**src/rtl/tone_sequencer_pkg.sv**
```systemverilog
// tone_sequencer_pkg: shared state encoding, scale constants and address-width helper
package tone_sequencer_pkg;
  localparam int SCALE_W = 6;
  localparam logic [SCALE_W-1:0] END_MARKER = 6'd0;
  typedef enum logic [2:0] {S_IDLE, S_LOAD, S_PLAY, S_GAP, S_DONE} state_e;
  function automatic int addr_w(input int n);
    return n > 1 ? $clog2(n) : 1;
  endfunction
endpackage

```
**src/rtl/tone_table.sv**
```systemverilog
// tone_table: note table RAM with one write port and one registered read port
module tone_table
  import tone_sequencer_pkg::*;
#(
  parameter int NUM_NOTES = 16,
  parameter int DUR_W = 8
) (
  input  logic                          clk,
  input  logic                          we_i,
  input  logic [addr_w(NUM_NOTES)-1:0]  waddr_i,
  input  logic [SCALE_W-1:0]            wscale_i,
  input  logic [DUR_W-1:0]              wdur_i,
  input  logic [addr_w(NUM_NOTES)-1:0]  raddr_i,
  output logic [SCALE_W-1:0]            rscale_o,
  output logic [DUR_W-1:0]              rdur_o
);
  logic [SCALE_W+DUR_W-1:0] mem_q [NUM_NOTES];
  logic [SCALE_W+DUR_W-1:0] rdata_q;
  always_ff @(posedge clk) begin
    if (we_i) mem_q[waddr_i] <= {wscale_i, wdur_i};
    rdata_q <= mem_q[raddr_i];
  end
  assign {rscale_o, rdur_o} = rdata_q;
endmodule

```
**src/rtl/tone_sequencer.sv**
```systemverilog
// tone_sequencer: steps a programmable note table, driving the square-wave generator's scale and enable
module tone_sequencer
  import tone_sequencer_pkg::*;
#(
  parameter int NUM_NOTES = 16,
  parameter int TICK_DIV = 50000,
  parameter int GAP_TICKS = 1,
  parameter int DUR_W = 8
) (
  input  logic                          sysclk,
  input  logic                          reset,
  input  logic                          start,
  input  logic                          stop,
  input  logic                          loop_en,
  input  logic                          prog_we,
  input  logic [addr_w(NUM_NOTES)-1:0]  prog_addr,
  input  logic [SCALE_W-1:0]            prog_scale,
  input  logic [DUR_W-1:0]              prog_dur,
  output logic [SCALE_W-1:0]            scale_out,
  output logic                          wave_enable,
  output logic                          busy,
  output logic [addr_w(NUM_NOTES)-1:0]  note_index,
  output logic                          done
);
  localparam int AW = addr_w(NUM_NOTES);
  localparam int PW = TICK_DIV > 1 ? $clog2(TICK_DIV) : 1;
  localparam int GW = $clog2(GAP_TICKS + 1);
  localparam int TW = DUR_W > GW ? DUR_W : GW;
  localparam logic [TW-1:0] GAP_LIM = TW'(GAP_TICKS > 0 ? GAP_TICKS - 1 : 0);
  state_e state_q, state_d;
  logic [AW-1:0] idx_q, idx_d;
  logic [SCALE_W-1:0] scale_q, scale_d;
  logic [PW-1:0] pre_q, pre_d;
  logic [TW-1:0] tick_q, tick_d, lim_q, lim_d;
  logic busy_q, wave_q, done_q;
  logic [SCALE_W-1:0] rd_scale;
  logic [DUR_W-1:0] rd_dur;
  logic tick_wrap, note_end, last, adv, eos;
  tone_table #(
    .NUM_NOTES(NUM_NOTES),
    .DUR_W(DUR_W)
  ) u_table (
    .clk(sysclk),
    .we_i(prog_we && !busy_q),
    .waddr_i(prog_addr),
    .wscale_i(prog_scale),
    .wdur_i(prog_dur),
    .raddr_i(idx_d),
    .rscale_o(rd_scale),
    .rdur_o(rd_dur)
  );
  assign tick_wrap = pre_q == PW'(TICK_DIV - 1);
  assign note_end = tick_wrap && tick_q == lim_q;
  assign last = idx_q == AW'(NUM_NOTES - 1);
  // The read address is the next index so LOAD always sees the entry it is evaluating.
  always_comb begin
    state_d = state_q;
    idx_d = idx_q;
    scale_d = scale_q;
    lim_d = lim_q;
    pre_d = tick_wrap ? '0 : pre_q + PW'(1);
    tick_d = tick_wrap ? tick_q + TW'(1) : tick_q;
    adv = 1'b0;
    eos = 1'b0;
    if (stop) state_d = S_IDLE;
    else case (state_q)
      S_IDLE: if (start) begin
        state_d = S_LOAD;
        idx_d = '0;
      end
      S_LOAD: if (rd_scale == END_MARKER) eos = 1'b1;
      else if (rd_dur == '0) adv = 1'b1;
      else begin
        state_d = S_PLAY;
        scale_d = rd_scale;
        lim_d = TW'(rd_dur) - TW'(1);
      end
      S_PLAY: if (note_end) begin
        if (GAP_TICKS > 0) begin
          state_d = S_GAP;
          lim_d = GAP_LIM;
        end else adv = 1'b1;
      end
      S_GAP: adv = note_end;
      default: state_d = S_IDLE;
    endcase
    if (adv) begin
      eos = last;
      idx_d = idx_q + AW'(1);
      state_d = S_LOAD;
    end
    if (eos) begin
      idx_d = '0;
      state_d = loop_en ? S_LOAD : S_DONE;
    end
    if (state_d inside {S_IDLE, S_DONE}) begin
      idx_d = '0;
      scale_d = '0;
    end
    // Counters restart on every state entry and idle outside the timed states.
    if (state_d != state_q || !(state_d inside {S_PLAY, S_GAP})) begin
      pre_d = '0;
      tick_d = '0;
    end
  end
  always_ff @(posedge sysclk) begin
    if (reset) begin
      state_q <= S_IDLE;
      idx_q <= '0;
      scale_q <= '0;
      pre_q <= '0;
      tick_q <= '0;
      lim_q <= '0;
      busy_q <= 1'b0;
      wave_q <= 1'b0;
      done_q <= 1'b0;
    end else begin
      state_q <= state_d;
      idx_q <= idx_d;
      scale_q <= scale_d;
      pre_q <= pre_d;
      tick_q <= tick_d;
      lim_q <= lim_d;
      busy_q <= state_d != S_IDLE;
      wave_q <= state_d == S_PLAY;
      done_q <= state_d == S_DONE;
    end
  end
  assign scale_out = scale_q;
  assign wave_enable = wave_q;
  assign busy = busy_q;
  assign note_index = idx_q;
  assign done = done_q;
endmodule

```
**config.mk**
```make
export PLATFORM = ihp-sg13g2
export DESIGN_NAME = tone_sequencer
export DESIGN_NICKNAME = d
export VERILOG_FILES = /design/src/rtl/tone_sequencer_pkg.sv /design/src/rtl/tone_table.sv /design/src/rtl/tone_sequencer.sv
export SDC_FILE = /design/constraint.sdc
export NUM_CORES = 1
export LEC_CHECK = 0
export ABC_AREA = 1
export BUFFER_PORTS_ARGS = -buffer_cell sg13g2_buf_1
export CORE_MARGIN = 35
export CORE_UTILIZATION = 30
export CTS_BUF_LIST = sg13g2_buf_16
export DETAILED_ROUTE_END_ITERATION = 6
export GPL_ROUTABILITY_DRIVEN = 0
export PLACE_DENSITY = 0.55
export SLEW_MARGIN = 20
export SYNTH_ARGS = -nofsm -noshare
export SYNTH_HDL_FRONTEND = slang
export SYNTH_HIERARCHICAL = 1
export SYNTH_SLANG_ARGS = --single-unit
export TNS_END_PERCENT = 1
```
**constraint.sdc**
```tcl
create_clock -name sysclk -period 2.8 [get_ports sysclk]
set_input_delay 0.14 -clock sysclk [delete_from_list [all_inputs] [get_ports sysclk]]
set_output_delay 0.14 -clock sysclk [all_outputs]
set_load 0.01 [all_outputs]
```
==> flow_summary.html, run 1 <==
<table>
<tr><th>Metric</th><th>Value</th></tr>
<tr><th colspan="2">Routing</th></tr>
<tr><td>Metal3 Routed Length</td><td>25.9 mm</td></tr>
<tr><td>Vias</td><td>11521</td></tr>
<tr><td>First drt pass iteration count</td><td>4</td></tr>
<tr><td>Number of nets with antenna violations after detailed routing</td><td>0</td></tr>
<tr><td>Number of DRC markers after the initial detailed-route iteration</td><td>457</td></tr>
<tr><td>Wire length after detailed routing</td><td>52.7 mm</td></tr>
<tr><td>Vias per inst</td><td>5.45</td></tr>
<tr><td>WL Metal2</td><td>26.2 mm</td></tr>
<tr><td>Remaining design rule violation count</td><td>0</td></tr>
<tr><td>Wire per inst</td><td>24.9 µm</td></tr>
<tr><td>Routed Metal4 length</td><td>roughly 550 µm</td></tr>
<tr><th colspan="2">Worst setup path</th></tr>
<tr><td>Chain of cells forming the critical path</td><td>nor2_2, nand4_1, buf_4, nor3_2, nand3_1, o21ai_1, nand2_1, nand2_1, nand2_1, nand2b_2, nor2_2, buf_2, inv_4, buf_1, buf_1, nand2_1, nand3_1, nand3_1, nand2_1, nand2_1, nand2_1</td></tr>
<tr><td>Reg2reg setup slack</td><td>230 ps</td></tr>
<tr><td>Worst path max stage delay</td><td>240 ps</td></tr>
<tr><td>Critical R2R Capture</td><td>u_table/rdata_q[4]</td></tr>
<tr><td>Worst Setup SP</td><td>u_table/rdata_q[0]</td></tr>
<tr><td>CP most frequent cell</td><td>nand2_1</td></tr>
<tr><td>Worst setup SP type</td><td>flop</td></tr>
<tr><td>Max Fanout on Critical Path</td><td>8</td></tr>
<tr><td>Combined buffer and inverter count along the critical path</td><td>5</td></tr>
<tr><td>Worst path slowest cell</td><td>dfrbpq_1</td></tr>
<tr><td>Worst Setup End Kind</td><td>flop</td></tr>
<tr><td>Largest delay share family, worst path</td><td>simple AND/OR/NAND/NOR gates</td></tr>
<tr><td>Arrival time at the worst endpoint</td><td>roughly 2700 ps</td></tr>
<tr><td>Number of cells on the worst reg-to-reg path</td><td>21</td></tr>
<tr><td>R2r startpoint</td><td>u_table/rdata_q[0]</td></tr>
<tr><td>Worst setup path class</td><td>reg2reg</td></tr>
<tr><td>Required @ worst endpoint</td><td>2950 ps</td></tr>
<tr><th colspan="2">Pwr</th></tr>
<tr><td>Leakage power</td><td>around 3600 nW</td></tr>
<tr><td>Combinational Power Share</td><td>0.081</td></tr>
<tr><td>Portion of total power attributed to sequential cells</td><td>0.587</td></tr>
<tr><td>Clock power frac</td><td>0.332</td></tr>
<tr><td>Internal power consumption</td><td>approximately 9.5 mW</td></tr>
<tr><td>Power per Cell Area</td><td>378 nW/µm²</td></tr>
<tr><td>Peak ir drop on the vdd network</td><td>13.8 mV</td></tr>
<tr><td>Share of total power consumed by net switching</td><td>0.179</td></tr>
<tr><td>Power dissipated by switching net loads</td><td>2.06 mW</td></tr>
<tr><th colspan="2">Timing</th></tr>
<tr><td>Final-layout worst hold slack</td><td>50.1 ps</td></tr>
<tr><td>Ratio of final minimum period to clock period</td><td>0.917</td></tr>
<tr><td>Worst setup margin</td><td>232 ps</td></tr>
<tr><td>Clock Skews</td><td>5.67 ps</td></tr>
<tr><td>Tmin final</td><td>about 2600 ps</td></tr>
<tr><td>Final hold viol count</td><td>0</td></tr>
<tr><td>Slew at the pin with the worst max-slew slack</td><td>587 ps</td></tr>
<tr><td>Pins over their slew limit</td><td>0</td></tr>
<tr><td>Worst relative slew slack</td><td>0.766</td></tr>
<tr><td>Pins over their fanout limit</td><td>0</td></tr>
<tr><td>Highest clock rate</td><td>approximately 390 MHz</td></tr>
<tr><td>Final setup violation count</td><td>0</td></tr>
<tr><th colspan="2">Worst hold path</th></tr>
<tr><td>Beginning of the worst hold path</td><td>prog_dur[7]</td></tr>
<tr><td>Path category of the worst min-delay check</td><td>in2reg</td></tr>
<tr><td>Cell count of the worst hold path</td><td>3</td></tr>
<tr><td>Worst Hold Path EP</td><td>u_table/mem_q[13][7]</td></tr>
<tr><th colspan="2">Clock network</th></tr>
<tr><td>Max H-tree Level</td><td>3</td></tr>
<tr><td>Count of hold buffers inserted by post-cts repair</td><td>0</td></tr>
<tr><td>Clock insertion delay at the later pin of the skew report</td><td>between 200 and 300 ps</td></tr>
<tr><td>CTS Sinks</td><td>285</td></tr>
<tr><td>TritonCTS clock tree</td><td>done</td></tr>
<tr><td>Clock tree root driver cell</td><td>buf_16</td></tr>
<tr><td>Clock slew at reported path FFs</td><td>30 ps</td></tr>
<tr><td>Maximum clock path buffer count</td><td>3</td></tr>
<tr><td>Clock buffer count from CTS</td><td>45</td></tr>
<tr><th colspan="2">Die</th></tr>
<tr><td>Die width</td><td>364 µm</td></tr>
<tr><td>Number of well taps</td><td>0</td></tr>
<tr><td>Vertical extent of the die</td><td>364 µm</td></tr>
<tr><td>Area of the die</td><td>approximately 130000 µm²</td></tr>
<tr><td>Ports placed on the boundary</td><td>37</td></tr>
<tr><td>Effective utilization at floorplan</td><td>0.303</td></tr>
<tr><td>Floorplan Core Area</td><td>between 80000 and 90000 µm²</td></tr>
<tr><td>Site row count</td><td>a little under 80</td></tr>
<tr><th colspan="2">Logic synthesis</th></tr>
<tr><td>Count of mapped cells out of synthesis</td><td>between 1500 and 2000</td></tr>
<tr><td>Cell taking the most area after synthesis</td><td>dfrbpq_1</td></tr>
<tr><td>Combined area of all synthesized cells</td><td>25900 µm²</td></tr>
<tr><td>Mean post-synth cell area</td><td>15.4 µm²</td></tr>
<tr><td>Most instantiated flip-flop cell in the synthesis netlist</td><td>dfrbpq_1</td></tr>
<tr><td>Top-area cell type share of the netlist area</td><td>0.538</td></tr>
<tr><td>Flip-flop and latch count after synthesis</td><td>about 290</td></tr>
<tr><td>Top cells by area in the synthesized netlist</td><td>dfrbpq_1 (54%), nand2_1 (12%), o21ai_1 (7.2%)</td></tr>
<tr><td>Proportion of synthesized chip area in sequential cells</td><td>0.538</td></tr>
<tr><td>Most repeated cell in the gate-level netlist after synthesis</td><td>nand2_1</td></tr>
<tr><td>Netlist cell types</td><td>32</td></tr>
<tr><td>Yosys warns</td><td>4</td></tr>
<tr><td>Top cells by instance count after synthesis</td><td>nand2_1 (426), dfrbpq_1 (285), o21ai_1 (206), nand3_1 (147), inv_1 (119)</td></tr>
<tr><th colspan="2">Placement</th></tr>
<tr><td>Count of buffers from port buffering</td><td>36</td></tr>
<tr><td>HPWL after detailed placement</td><td>40.5 mm</td></tr>
<tr><td>Worst setup timing slack at the placement stage</td><td>-85.1 ps</td></tr>
<tr><th colspan="2">Cells and area</th></tr>
<tr><td>Fraction of layout instances using a drive strength above 1</td><td>0.0530</td></tr>
<tr><td>Antenna fix cells</td><td>0</td></tr>
<tr><td>Fillers</td><td>5601</td></tr>
<tr><td>Multi-input gate area</td><td>9860 µm²</td></tr>
<tr><td>Area taken by flip-flops and latches</td><td>approximately 14000 µm²</td></tr>
<tr><td>Area Overhead vs Synth</td><td>17.4%</td></tr>
<tr><td>Final net count</td><td>2136</td></tr>
<tr><th colspan="2">Global routing</th></tr>
<tr><td>Global-route wire length before repair</td><td>81.2 mm</td></tr>
<tr><td>Global-route total usage across every layer</td><td>0.0519</td></tr>
<tr><td>Initial antenna violation count</td><td>0</td></tr>
<tr><td>Remaining Overflow, GRT</td><td>0</td></tr>
<tr><td>Via count of the first global-routing pass</td><td>12005</td></tr>
<tr><td>Maximum number of pins on one net before global-route repair</td><td>9</td></tr>
<tr><th colspan="2">Run</th></tr>
<tr><td>Maximum Capacitance Violations</td><td>0</td></tr>
<tr><th colspan="2">Status</th></tr>
<tr><td>Status</td><td>complete, no violations</td></tr>
</table>
-- power by group through the flow --
stage / logic, mW / registers (mW) / clock network, mW
5_1_grt: 1.08 / 6.83 / 4.01
6_report: 0.930 / 6.77 / 3.82
2_1_floorplan: 0.743 / 6.70 / 0
4_1_cts: 0.921 / 6.78 / 3.86
3_3_place_gp: 0.895 / 6.81 / 0
3_5_place_dp: 0.914 / 6.81 / 0
-- tightest hold or removal path, delay by kind of cell --
kind / cells / cell delay, ps
AND/OR/NAND/NOR: 1 / 40
AO/OA/AOI/OAI: 1 / 40
buffers and inverters: 1 / 60
-- placed cells by master (no fill, tap or decap), drive strengths merged, types with 2 or more instances in the layout --
master and n:
dfrbpq 285, nor3 22, nor2 122, a21oi 98, nand3 147, a22oi 2, buf 258, xor2 6
inv 124, nand2b 85, nor2b 12, nand3b 4, o21ai 206, tiehi 285, xnor2 18, nand2 430
nand4 5, a21o 3
-- area by class of cell --
| type | instances | area share |
|---|---|---|
| sequential | 285 | 0.458 |
| multi-input combinational | 1163 | 0.324 |
| clock buffer | 49 | 0.0730 |
| tie | 285 | 0.0679 |
| timing repair buffer | 209 | 0.0544 |
| inverter | 123 | 0.0225 |
| clock inverter | 1 | 0.000357 |
-- layer usage --
layer   share of wire  GRT usage  vias up
Metal5        0.00055          0        -
Metal4          0.010          0        4
Metal3           0.49     0.0941      106
Metal2           0.50      0.115     5190
Metal1              -          -     6221
-- cell families after synthesis --
| logic type | synth area share |
|---|---|
| AO/OA/AOI/OAI | 0.109 |
| XOR/XNOR | 0.0134 |
| buffers and inverters | 0.0816 |
| flip-flops | 0.538 |
| other | 0.000559 |
| AND/OR/NAND/NOR | 0.258 |
-- timing repair --
item / in CTS / in global routing
setup endpoints to repair: 2 / 12
pin swaps: 0 / 2
setup buffers: 0 / 2
hold endpoints to repair: 0 / 0
resized for setup: 1 / 6
-- worst max path at each step --
stage,end,cells after the start
2_1_floorplan,u_table/rdata_q[10],19
3_3_place_gp,u_table/rdata_q[13],20
3_5_place_dp,u_table/rdata_q[13],21
4_1_cts,u_table/rdata_q[13],21
5_1_grt,u_table/rdata_q[11],19
6_report,u_table/rdata_q[4],21
-- per-stage QoR --
step	std cells	total power, mW	TNS, ps	cell area, µm²	utilization
floorplan	1970	7.44	0	28000	-
global placement	2062	7.70	0	28200	0.330
detailed placement	2063	7.73	-113	28200	0.330
CTS	2113	11.6	0	30400	0.356
global route	2115	11.9	-17.1	30500	0.356
finish	2115	11.5	0	30500	0.356
-- flip-flops by register name, summed over array words and instances, names as in the netlist --
signal / count
pre_q: 16
tick_q: 8
wave_enable: 1
lim_q: 8
busy: 1
done: 1
scale_out: 6
u_table/rdata_q: 14
state_q: 2
note_index: 4
u_table/mem_q: 224
No activity file was read; power rests on OpenSTA's default activity.
==> run 2: changes to the inputs <==
SETUP_SLACK_MARGIN = 0.5   (was default)
==> flow_summary.html, run 2 (same netlist as run 1, synthesis figures left out) <==
<table>
<tr><th>Metric</th><th>Value</th></tr>
<tr><th colspan="2">Routing</th></tr>
<tr><td>Routed Metal4 length</td><td>684 µm (+25%)</td></tr>
<tr><td>WL Metal2</td><td>26.7 mm (+1.9%)</td></tr>
<tr><td>Vias per inst</td><td>5.48 (+0.51%)</td></tr>
<tr><td>Wire per inst</td><td>25.0 µm (+0.19%)</td></tr>
<tr><td>Remaining design rule violation count</td><td>0 (unchanged)</td></tr>
<tr><td>Metal3 Routed Length</td><td>26.0 mm (+0.13%)</td></tr>
<tr><td>Number of DRC markers after the initial detailed-route iteration</td><td>437 (-4.4%)</td></tr>
<tr><td>Number of nets with antenna violations after detailed routing</td><td>0 (unchanged)</td></tr>
<tr><td>Vias</td><td>11695 (+1.5%)</td></tr>
<tr><td>First drt pass iteration count</td><td>6 (+2)</td></tr>
<tr><td>Wire length after detailed routing</td><td>53.3 mm (+1.2%)</td></tr>
<tr><th colspan="2">Worst setup path</th></tr>
<tr><td>Reg2reg setup slack</td><td>650 ps (+420 ps)</td></tr>
<tr><td>Required @ worst endpoint</td><td>2950 ps (about the same)</td></tr>
<tr><td>Worst setup path class</td><td>reg2reg</td></tr>
<tr><td>Arrival time at the worst endpoint</td><td>2300 ps (-420 ps)</td></tr>
<tr><td>Worst path slowest cell</td><td>dfrbpq_2</td></tr>
<tr><td>Critical R2R Capture</td><td>u_table/rdata_q[12]</td></tr>
<tr><td>Max Fanout on Critical Path</td><td>8 (unchanged)</td></tr>
<tr><td>Chain of cells forming the critical path</td><td>nor2_2, nand4_1, nor3_2, nand3_1, buf_2, a21oi_2, nor2_2, a22oi_1, nor2_2, buf_8, buf_8, buf_8, buf_8, buf_1, nand2_1, nand3_1, nand3_1, nand2_1, nand2_1, nand2_1</td></tr>
<tr><td>R2r startpoint</td><td>u_table/rdata_q[0]</td></tr>
<tr><td>Worst Setup End Kind</td><td>flop</td></tr>
<tr><td>Worst Setup SP</td><td>u_table/rdata_q[0]</td></tr>
<tr><td>Termination of the worst setup path</td><td>u_table/rdata_q[12]</td></tr>
<tr><td>Worst setup SP type</td><td>flop</td></tr>
<tr><td>Worst path max stage delay</td><td>210 ps (-30 ps)</td></tr>
<tr><td>Number of cells on the worst reg-to-reg path</td><td>20 (-4.8%)</td></tr>
<tr><th colspan="2">Die</th></tr>
<tr><td>Site row count</td><td>77 (unchanged)</td></tr>
<tr><td>Vertical extent of the die</td><td>364 µm (unchanged)</td></tr>
<tr><td>Number of well taps</td><td>0 (unchanged)</td></tr>
<tr><td>Die width</td><td>364 µm (unchanged)</td></tr>
<tr><td>Effective utilization at floorplan</td><td>0.303 (unchanged)</td></tr>
<tr><td>Area of the die</td><td>133000 µm² (unchanged)</td></tr>
<tr><td>Floorplan Core Area</td><td>85500 µm² (unchanged)</td></tr>
<tr><td>Ports placed on the boundary</td><td>37 (unchanged)</td></tr>
<tr><th colspan="2">Pwr</th></tr>
<tr><td>Leakage power</td><td>3540 nW (-0.61%)</td></tr>
<tr><td>Power per Cell Area</td><td>373 nW/µm² (-1.3%)</td></tr>
<tr><td>Peak ir drop on the vdd network</td><td>13.9 mV (+0.43%)</td></tr>
<tr><th colspan="2">Global routing</th></tr>
<tr><td>Initial antenna violation count</td><td>0 (unchanged)</td></tr>
<tr><td>Maximum number of pins on one net before global-route repair</td><td>9 (unchanged)</td></tr>
<tr><td>Global-route total usage across every layer</td><td>0.0521 (+0.000204)</td></tr>
<tr><td>Remaining Overflow, GRT</td><td>0 (unchanged)</td></tr>
<tr><td>Global-route wire length before repair</td><td>81.6 mm (+0.42%)</td></tr>
<tr><td>Via count of the first global-routing pass</td><td>12064 (+0.49%)</td></tr>
<tr><th colspan="2">Cells and area</th></tr>
<tr><td>Commonest non-fill, non-tap cells in the layout</td><td>nand2_1 (415), tiehi (285), dfrbpq_1 (276), o21ai_1 (206), buf_1 (181)</td></tr>
<tr><td>Antenna fix cells</td><td>0 (unchanged)</td></tr>
<tr><td>Area Overhead vs Synth</td><td>19.3%</td></tr>
<tr><td>Largest reg by FF count</td><td>u_table/mem_q</td></tr>
<tr><td>Fraction of layout instances using a drive strength above 1</td><td>0.0801 (+0.0271)</td></tr>
<tr><td>Final net count</td><td>2157 (+0.98%)</td></tr>
<tr><td>Fillers</td><td>5588 (-0.23%)</td></tr>
<tr><td>Max reg flops</td><td>224 (unchanged)</td></tr>
<tr><td>Most frequent standard cell in the layout excluding fill and tap cells</td><td>nand2_1</td></tr>
<tr><td>Top flop regs</td><td>u_table/mem_q (224), pre_q (16), u_table/rdata_q (14)</td></tr>
<tr><th colspan="2">Clock network</th></tr>
<tr><td>Maximum clock path buffer count</td><td>3 (unchanged)</td></tr>
<tr><td>CTS Sinks</td><td>285 (unchanged)</td></tr>
<tr><td>Clock insertion delay at the later pin of the skew report</td><td>270 ps (about the same)</td></tr>
<tr><td>Max H-tree Level</td><td>3 (unchanged)</td></tr>
<tr><td>Clock slew at reported path FFs</td><td>20 ps (about the same)</td></tr>
<tr><td>TritonCTS clock tree</td><td>done</td></tr>
<tr><td>Clock tree root driver cell</td><td>buf_16</td></tr>
<tr><td>Clock buffer count from CTS</td><td>45 (unchanged)</td></tr>
<tr><td>Count of hold buffers inserted by post-cts repair</td><td>0 (unchanged)</td></tr>
<tr><th colspan="2">Timing</th></tr>
<tr><td>Pins over their fanout limit</td><td>0 (unchanged)</td></tr>
<tr><td>Final-layout worst hold slack</td><td>50.8 ps (+0.737 ps)</td></tr>
<tr><td>Worst setup margin</td><td>650 ps (+419 ps)</td></tr>
<tr><td>Tmin final</td><td>2150 ps (-419 ps)</td></tr>
<tr><td>Clock Skews</td><td>5.07 ps (-0.595 ps)</td></tr>
<tr><td>Final hold viol count</td><td>0 (unchanged)</td></tr>
<tr><td>Setup repair after global routing missed its margin</td><td>true</td></tr>
<tr><td>Slew at the pin with the worst max-slew slack</td><td>631 ps (+43.3 ps)</td></tr>
<tr><td>Final setup violation count</td><td>0 (unchanged)</td></tr>
<tr><td>Worst relative slew slack</td><td>0.749 (-0.0173)</td></tr>
<tr><td>Highest clock rate</td><td>465 MHz (+19%)</td></tr>
<tr><td>Ratio of final minimum period to clock period</td><td>0.768 (-0.150)</td></tr>
<tr><td>Pins over their slew limit</td><td>0 (unchanged)</td></tr>
<tr><th colspan="2">Placement</th></tr>
<tr><td>HPWL after detailed placement</td><td>40.5 mm (unchanged)</td></tr>
<tr><td>Count of buffers from port buffering</td><td>36 (unchanged)</td></tr>
<tr><td>Worst setup timing slack at the placement stage</td><td>-85.1 ps (unchanged)</td></tr>
<tr><th colspan="2">Run</th></tr>
<tr><td>Maximum Capacitance Violations</td><td>0 (unchanged)</td></tr>
<tr><th colspan="2">Status</th></tr>
<tr><td>Status</td><td>complete, no violations</td></tr>
<tr><th colspan="2">Worst hold path</th></tr>
<tr><td>Path category of the worst min-delay check</td><td>in2reg</td></tr>
</table>
==> run 2: cell types whose count changed in the layout (fill, tap and decap cells not counted), moves of 6 or more <==
| cell | change |
|---|---|
| buf_4 | +7 |
| buf_8 | +8 |
| dfrbpq_1 | -9 |
| dfrbpq_2 | +9 |
| inv_1 | -6 |
| inv_2 | +6 |
| nand2_1 | -11 |
| nand2_2 | +11 |
| nor2_1 | -7 |
| nor2_2 | +7 |
==> run 2: power breakdown <==
group / switching (mW) / internal [mW]
combinational: 0.529 / 0.422
clock: 1.28 / 2.55
sequential: 0.266 / 6.50
==> run 2: metal layers <==
layer	vias up	part of all wire	global-route usage
Metal1	6270	-	-
Metal2	5296	0.50	0.116
Metal3	129	0.49	0.0943
Metal4	0	0.013	0
Metal5	-	0	0
==> run 2: how the worst min path moves through the flow <==
stage / start / to / slack [ps] / cells after the start
finish: prog_dur[7] / u_table/mem_q[13][7] / 50 / 3
global placement: u_table/mem_q[6][7] / u_table/mem_q[6][7] / 280 / 2
floorplan: prog_dur[0] / u_table/mem_q[5][0] / 240 / 2
detailed placement: u_table/mem_q[2][5] / u_table/mem_q[2][5] / 280 / 2
global route: prog_scale[2] / u_table/mem_q[5][10] / 20 / 3
CTS: prog_dur[5] / u_table/mem_q[13][5] / 3 / 3
==> run 2: critical path, delay by kind of cell (launching register included) <==
kind / cells / cell delay, ps
flip-flops: 1 / 210
AND/OR/NAND/NOR: 12 / 1080
AO/OA/AOI/OAI: 2 / 220
buffers and inverters: 6 / 530
==> run 2: through the flow <==
stage                     total power, mW   util  cells  TNS [ps]  area, µm²
after floorplan                      7.44      -   1970         0      28000
after global placement               7.70  0.330   2062         0      28200
after detailed placement             7.73  0.330   2063      -113      28200
after CTS                            11.6  0.357   2124         0      30600
after global routing                 11.9  0.362   2136         0      30900
final                                11.5  0.362   2136         0      30900
==> run 2: repair_timing <==
item / 4_1_cts / 5_1_grt
resized for setup: 21 / 70
pin swaps: 9 / 28
endpoints found under the setup margin: 14 / 14
setup buffers: 11 / 12
==> run 2: final cells by class <==
type                       instances  area (µm²)  area share
tie                              285        2070      0.0668
sequential                       285       14000       0.452
clock inverter                     1        10.9    0.000352
multi-input combinational       1163        9960       0.322
inverter                         123         702      0.0227
clock buffer                      49        2220      0.0718
timing repair buffer             230        2000      0.0647
==> run 3: changes to the inputs <==
clock period = 2 ns   (was 2.8 ns; I/O delays follow)
==> flow_summary.html, run 3 (same netlist as run 1, synthesis figures left out) <==
<table>
<tr><th>Metric</th><th>Value</th></tr>
<tr><th colspan="2">Die</th></tr>
<tr><td>Die width</td><td>364 µm (unchanged)</td></tr>
<tr><td>Area of the die</td><td>133000 µm² (unchanged)</td></tr>
<tr><td>Number of well taps</td><td>0 (unchanged)</td></tr>
<tr><td>Ports placed on the boundary</td><td>37 (unchanged)</td></tr>
<tr><td>Floorplan Core Area</td><td>85500 µm² (unchanged)</td></tr>
<tr><td>Effective utilization at floorplan</td><td>0.303 (unchanged)</td></tr>
<tr><td>Vertical extent of the die</td><td>364 µm (unchanged)</td></tr>
<tr><td>Site row count</td><td>77 (unchanged)</td></tr>
<tr><th colspan="2">Cells and area</th></tr>
<tr><td>Max reg flops</td><td>224 (unchanged)</td></tr>
<tr><td>Antenna fix cells</td><td>0 (unchanged)</td></tr>
<tr><td>Number of standard cells in the layout, taps in and fillers out</td><td>2210 (+3.5%)</td></tr>
<tr><td>Top flop regs</td><td>u_table/mem_q (224), pre_q (16), u_table/rdata_q (14)</td></tr>
<tr><td>Area Overhead vs Synth</td><td>24.7%</td></tr>
<tr><td>Fraction of layout instances using a drive strength above 1</td><td>0.125 (+0.0453)</td></tr>
<tr><td>Final net count</td><td>2231 (+3.4%)</td></tr>
<tr><td>Most frequent standard cell in the layout excluding fill and tap cells</td><td>nand2_1</td></tr>
<tr><td>Commonest non-fill, non-tap cells in the layout</td><td>nand2_1 (401), tiehi (285), dfrbpq_1 (275), o21ai_1 (206), buf_1 (180)</td></tr>
<tr><td>Largest reg by FF count</td><td>u_table/mem_q</td></tr>
<tr><th colspan="2">Timing</th></tr>
<tr><td>Final hold viol count</td><td>0 (unchanged)</td></tr>
<tr><td>Tmin final</td><td>2030 ps (-115 ps)</td></tr>
<tr><td>Worst setup margin</td><td>-34.5 ps (-685 ps)</td></tr>
<tr><td>Pins over their fanout limit</td><td>0 (unchanged)</td></tr>
<tr><td>Slew at the pin with the worst max-slew slack</td><td>297 ps (-333 ps)</td></tr>
<tr><td>Ratio of final minimum period to clock period</td><td>1.02 (+0.250)</td></tr>
<tr><td>Worst relative slew slack</td><td>0.881 (+0.133)</td></tr>
<tr><td>Clock Skews</td><td>6.01 ps (+0.939 ps)</td></tr>
<tr><td>Pins over their slew limit</td><td>0 (unchanged)</td></tr>
<tr><td>Total negative slack for setup checks</td><td>-175 ps (-175 ps)</td></tr>
<tr><td>Final setup violation count</td><td>11 (+11)</td></tr>
<tr><td>Setup repair after global routing missed its margin</td><td>true</td></tr>
<tr><td>Highest clock rate</td><td>492 MHz (+5.7%)</td></tr>
<tr><th colspan="2">Global routing</th></tr>
<tr><td>Initial antenna violation count</td><td>0 (unchanged)</td></tr>
<tr><td>Remaining Overflow, GRT</td><td>0 (unchanged)</td></tr>
<tr><td>Global-route wire length before repair</td><td>82.6 mm (+1.3%)</td></tr>
<tr><td>Global-route total usage across every layer</td><td>0.0523 (+0.000275)</td></tr>
<tr><td>Maximum number of pins on one net before global-route repair</td><td>9 (unchanged)</td></tr>
<tr><td>Via count of the first global-routing pass</td><td>12351 (+2.4%)</td></tr>
<tr><th colspan="2">Clock network</th></tr>
<tr><td>CTS Sinks</td><td>285 (unchanged)</td></tr>
<tr><td>Maximum clock path buffer count</td><td>3 (unchanged)</td></tr>
<tr><td>TritonCTS clock tree</td><td>done</td></tr>
<tr><td>Clock buffer count from CTS</td><td>45 (unchanged)</td></tr>
<tr><td>Max H-tree Level</td><td>3 (unchanged)</td></tr>
<tr><td>Clock slew at reported path FFs</td><td>20 ps (about the same)</td></tr>
<tr><td>Clock insertion delay at the later pin of the skew report</td><td>270 ps (about the same)</td></tr>
<tr><td>Clock tree root driver cell</td><td>buf_16</td></tr>
<tr><th colspan="2">Worst setup path</th></tr>
<tr><td>Number of cells on the worst reg-to-reg path</td><td>20 (unchanged)</td></tr>
<tr><td>Reg2reg setup slack</td><td>-30 ps (-680 ps)</td></tr>
<tr><td>Termination of the worst setup path</td><td>u_table/rdata_q[0]</td></tr>
<tr><td>Required @ worst endpoint</td><td>2150 ps (-800 ps)</td></tr>
<tr><td>Worst Setup End Kind</td><td>flop</td></tr>
<tr><td>Arrival time at the worst endpoint</td><td>2180 ps (-120 ps)</td></tr>
<tr><td>Worst Setup SP</td><td>pre_q[0]</td></tr>
<tr><td>Worst setup SP type</td><td>flop</td></tr>
<tr><td>Worst setup path class</td><td>reg2reg</td></tr>
<tr><td>Max Fanout on Critical Path</td><td>7 (-1)</td></tr>
<tr><td>R2r startpoint</td><td>pre_q[0]</td></tr>
<tr><td>Critical R2R Capture</td><td>u_table/rdata_q[0]</td></tr>
<tr><th colspan="2">Pwr</th></tr>
<tr><td>Share of total power consumed by net switching</td><td>0.180 (about the same)</td></tr>
<tr><td>Power per Cell Area</td><td>501 nW/µm² (+34%)</td></tr>
<tr><td>Leakage power</td><td>3490 nW (-1.5%)</td></tr>
<tr><td>Clock power frac</td><td>0.331 (about the same)</td></tr>
<tr><td>Portion of total power attributed to sequential cells</td><td>0.585 (about the same)</td></tr>
<tr><td>Combinational Power Share</td><td>0.084 (+0.002)</td></tr>
<tr><td>Internal power consumption</td><td>13.3 mW (+40%)</td></tr>
<tr><td>Power dissipated by switching net loads</td><td>2.91 mW (+40%)</td></tr>
<tr><td>Peak ir drop on the vdd network</td><td>15.2 mV (+9.6%)</td></tr>
<tr><th colspan="2">Status</th></tr>
<tr><td>Violations in the final reports</td><td>setup timing</td></tr>
<tr><td>Status</td><td>complete, but fails checks</td></tr>
<tr><th colspan="2">Placement</th></tr>
<tr><td>Total placed cells including tap cells</td><td>2137 (+3.6%)</td></tr>
<tr><td>HPWL after detailed placement</td><td>40.9 mm (+1.1%)</td></tr>
<tr><td>Count of buffers from port buffering</td><td>36 (unchanged)</td></tr>
<tr><th colspan="2">Routing</th></tr>
<tr><td>Wire per inst</td><td>24.3 µm (-2.6%)</td></tr>
<tr><td>Number of DRC markers after the initial detailed-route iteration</td><td>470 (+7.6%)</td></tr>
<tr><td>Vias per inst</td><td>5.40 (-1.3%)</td></tr>
<tr><td>Vias</td><td>11944 (+2.1%)</td></tr>
<tr><td>Wire length after detailed routing</td><td>53.7 mm (+0.72%)</td></tr>
<tr><td>Remaining design rule violation count</td><td>0 (unchanged)</td></tr>
<tr><td>Number of nets with antenna violations after detailed routing</td><td>0 (unchanged)</td></tr>
<tr><td>First drt pass iteration count</td><td>5 (-1)</td></tr>
<tr><th colspan="2">Worst hold path</th></tr>
<tr><td>Path category of the worst min-delay check</td><td>in2reg</td></tr>
<tr><th colspan="2">Run</th></tr>
<tr><td>Maximum Capacitance Violations</td><td>0 (unchanged)</td></tr>
</table>
## run 3: changes by cell type in the layout (fill, tap and decap cells not counted), sizes merged
cell,change
buf,+66
dlygate4sd3,+8
## run 3: per-stage QoR
stage / hold slack (ps) / setup WS (ps) / total power, mW / utilization / cell area, µm²
after detailed placement: 278 / -246 / 10.8 / 0.343 / 29300
after CTS: 18.6 / -30.7 / 16.3 / 0.374 / 32000
after floorplan: 199 / 157 / 10.4 / - / 28200
after global placement: 276 / -82.3 / 10.8 / 0.343 / 29300
final: 56.5 / -34.5 / 16.2 / 0.378 / 32300
after global routing: 38.0 / -264 / 16.8 / 0.378 / 32300
## run 3: worst min path at each step
stage	start	depth (start not counted)	slack (ps)	endpoint
final	prog_dur[0]	3	60	u_table/mem_q[5][0]
after global routing	prog_dur[0]	3	40	u_table/mem_q[5][0]
after CTS	prog_dur[0]	3	20	u_table/mem_q[5][0]
after detailed placement	u_table/mem_q[0][2]	2	280	u_table/mem_q[0][2]
after global placement	u_table/mem_q[0][7]	2	280	u_table/mem_q[0][7]
after floorplan	prog_dur[0]	2	200	u_table/mem_q[5][0]
## run 3: final cells by class
cell class                 count  area (µm²)
multi-input combinational   1163       10100
timing repair buffer         304        3240
sequential                   285       14000
clock buffer                  49        2220
inverter                     123         706
tie                          285        2070
clock inverter                 1        10.9
fill                        5466       53200
## run 3: routing by layer
| metal | up-vias | wire length (µm) | GRT usage |
|---|---|---|---|
| Metal2 | 5370 | 27100 | 0.119 |
| Metal5 | - | 0 | 0 |
| Metal3 | 156 | 25800 | 0.0927 |
| Metal4 | 0 | 773 | 0 |
| Metal1 | 6418 | - | - |
## run 3: worst max-delay path: stages (launching register included)
cell and delay, ps:
dfrbpq_1 180, nand2_2 90, nor2_2 70, nand2_2 60, nor3_2 160, buf_1 110, nand3_1 140, nand2_1 70
nand3_1 80, nand2_1 70, nand2b_2 110, buf_2 80, nor2_2 50, buf_8 100, buf_2 90, buf_4 100
a21oi_1 70, nand2_1 60, nand3_1 50, nand3_1 110, nand2_1 50
## run 3: power by group through the flow
| stage | logic (mW) | registers [mW] | clock network [mW] |
|---|---|---|---|
| after floorplan | 1.04 | 9.38 | 0 |
| after global placement | 1.28 | 9.52 | 0 |
| after detailed placement | 1.31 | 9.54 | 0 |
| after CTS | 1.35 | 9.49 | 5.44 |
| after global routing | 1.58 | 9.56 | 5.64 |
| final | 1.37 | 9.48 | 5.36 |
## run 3: timing repair
item,in CTS,in global routing
setup buffers,9,6
hold buffers,8,0
pin swaps,20,46
setup endpoints to repair,141,145
gates resized for setup,62,73
hold endpoints to repair,8,0
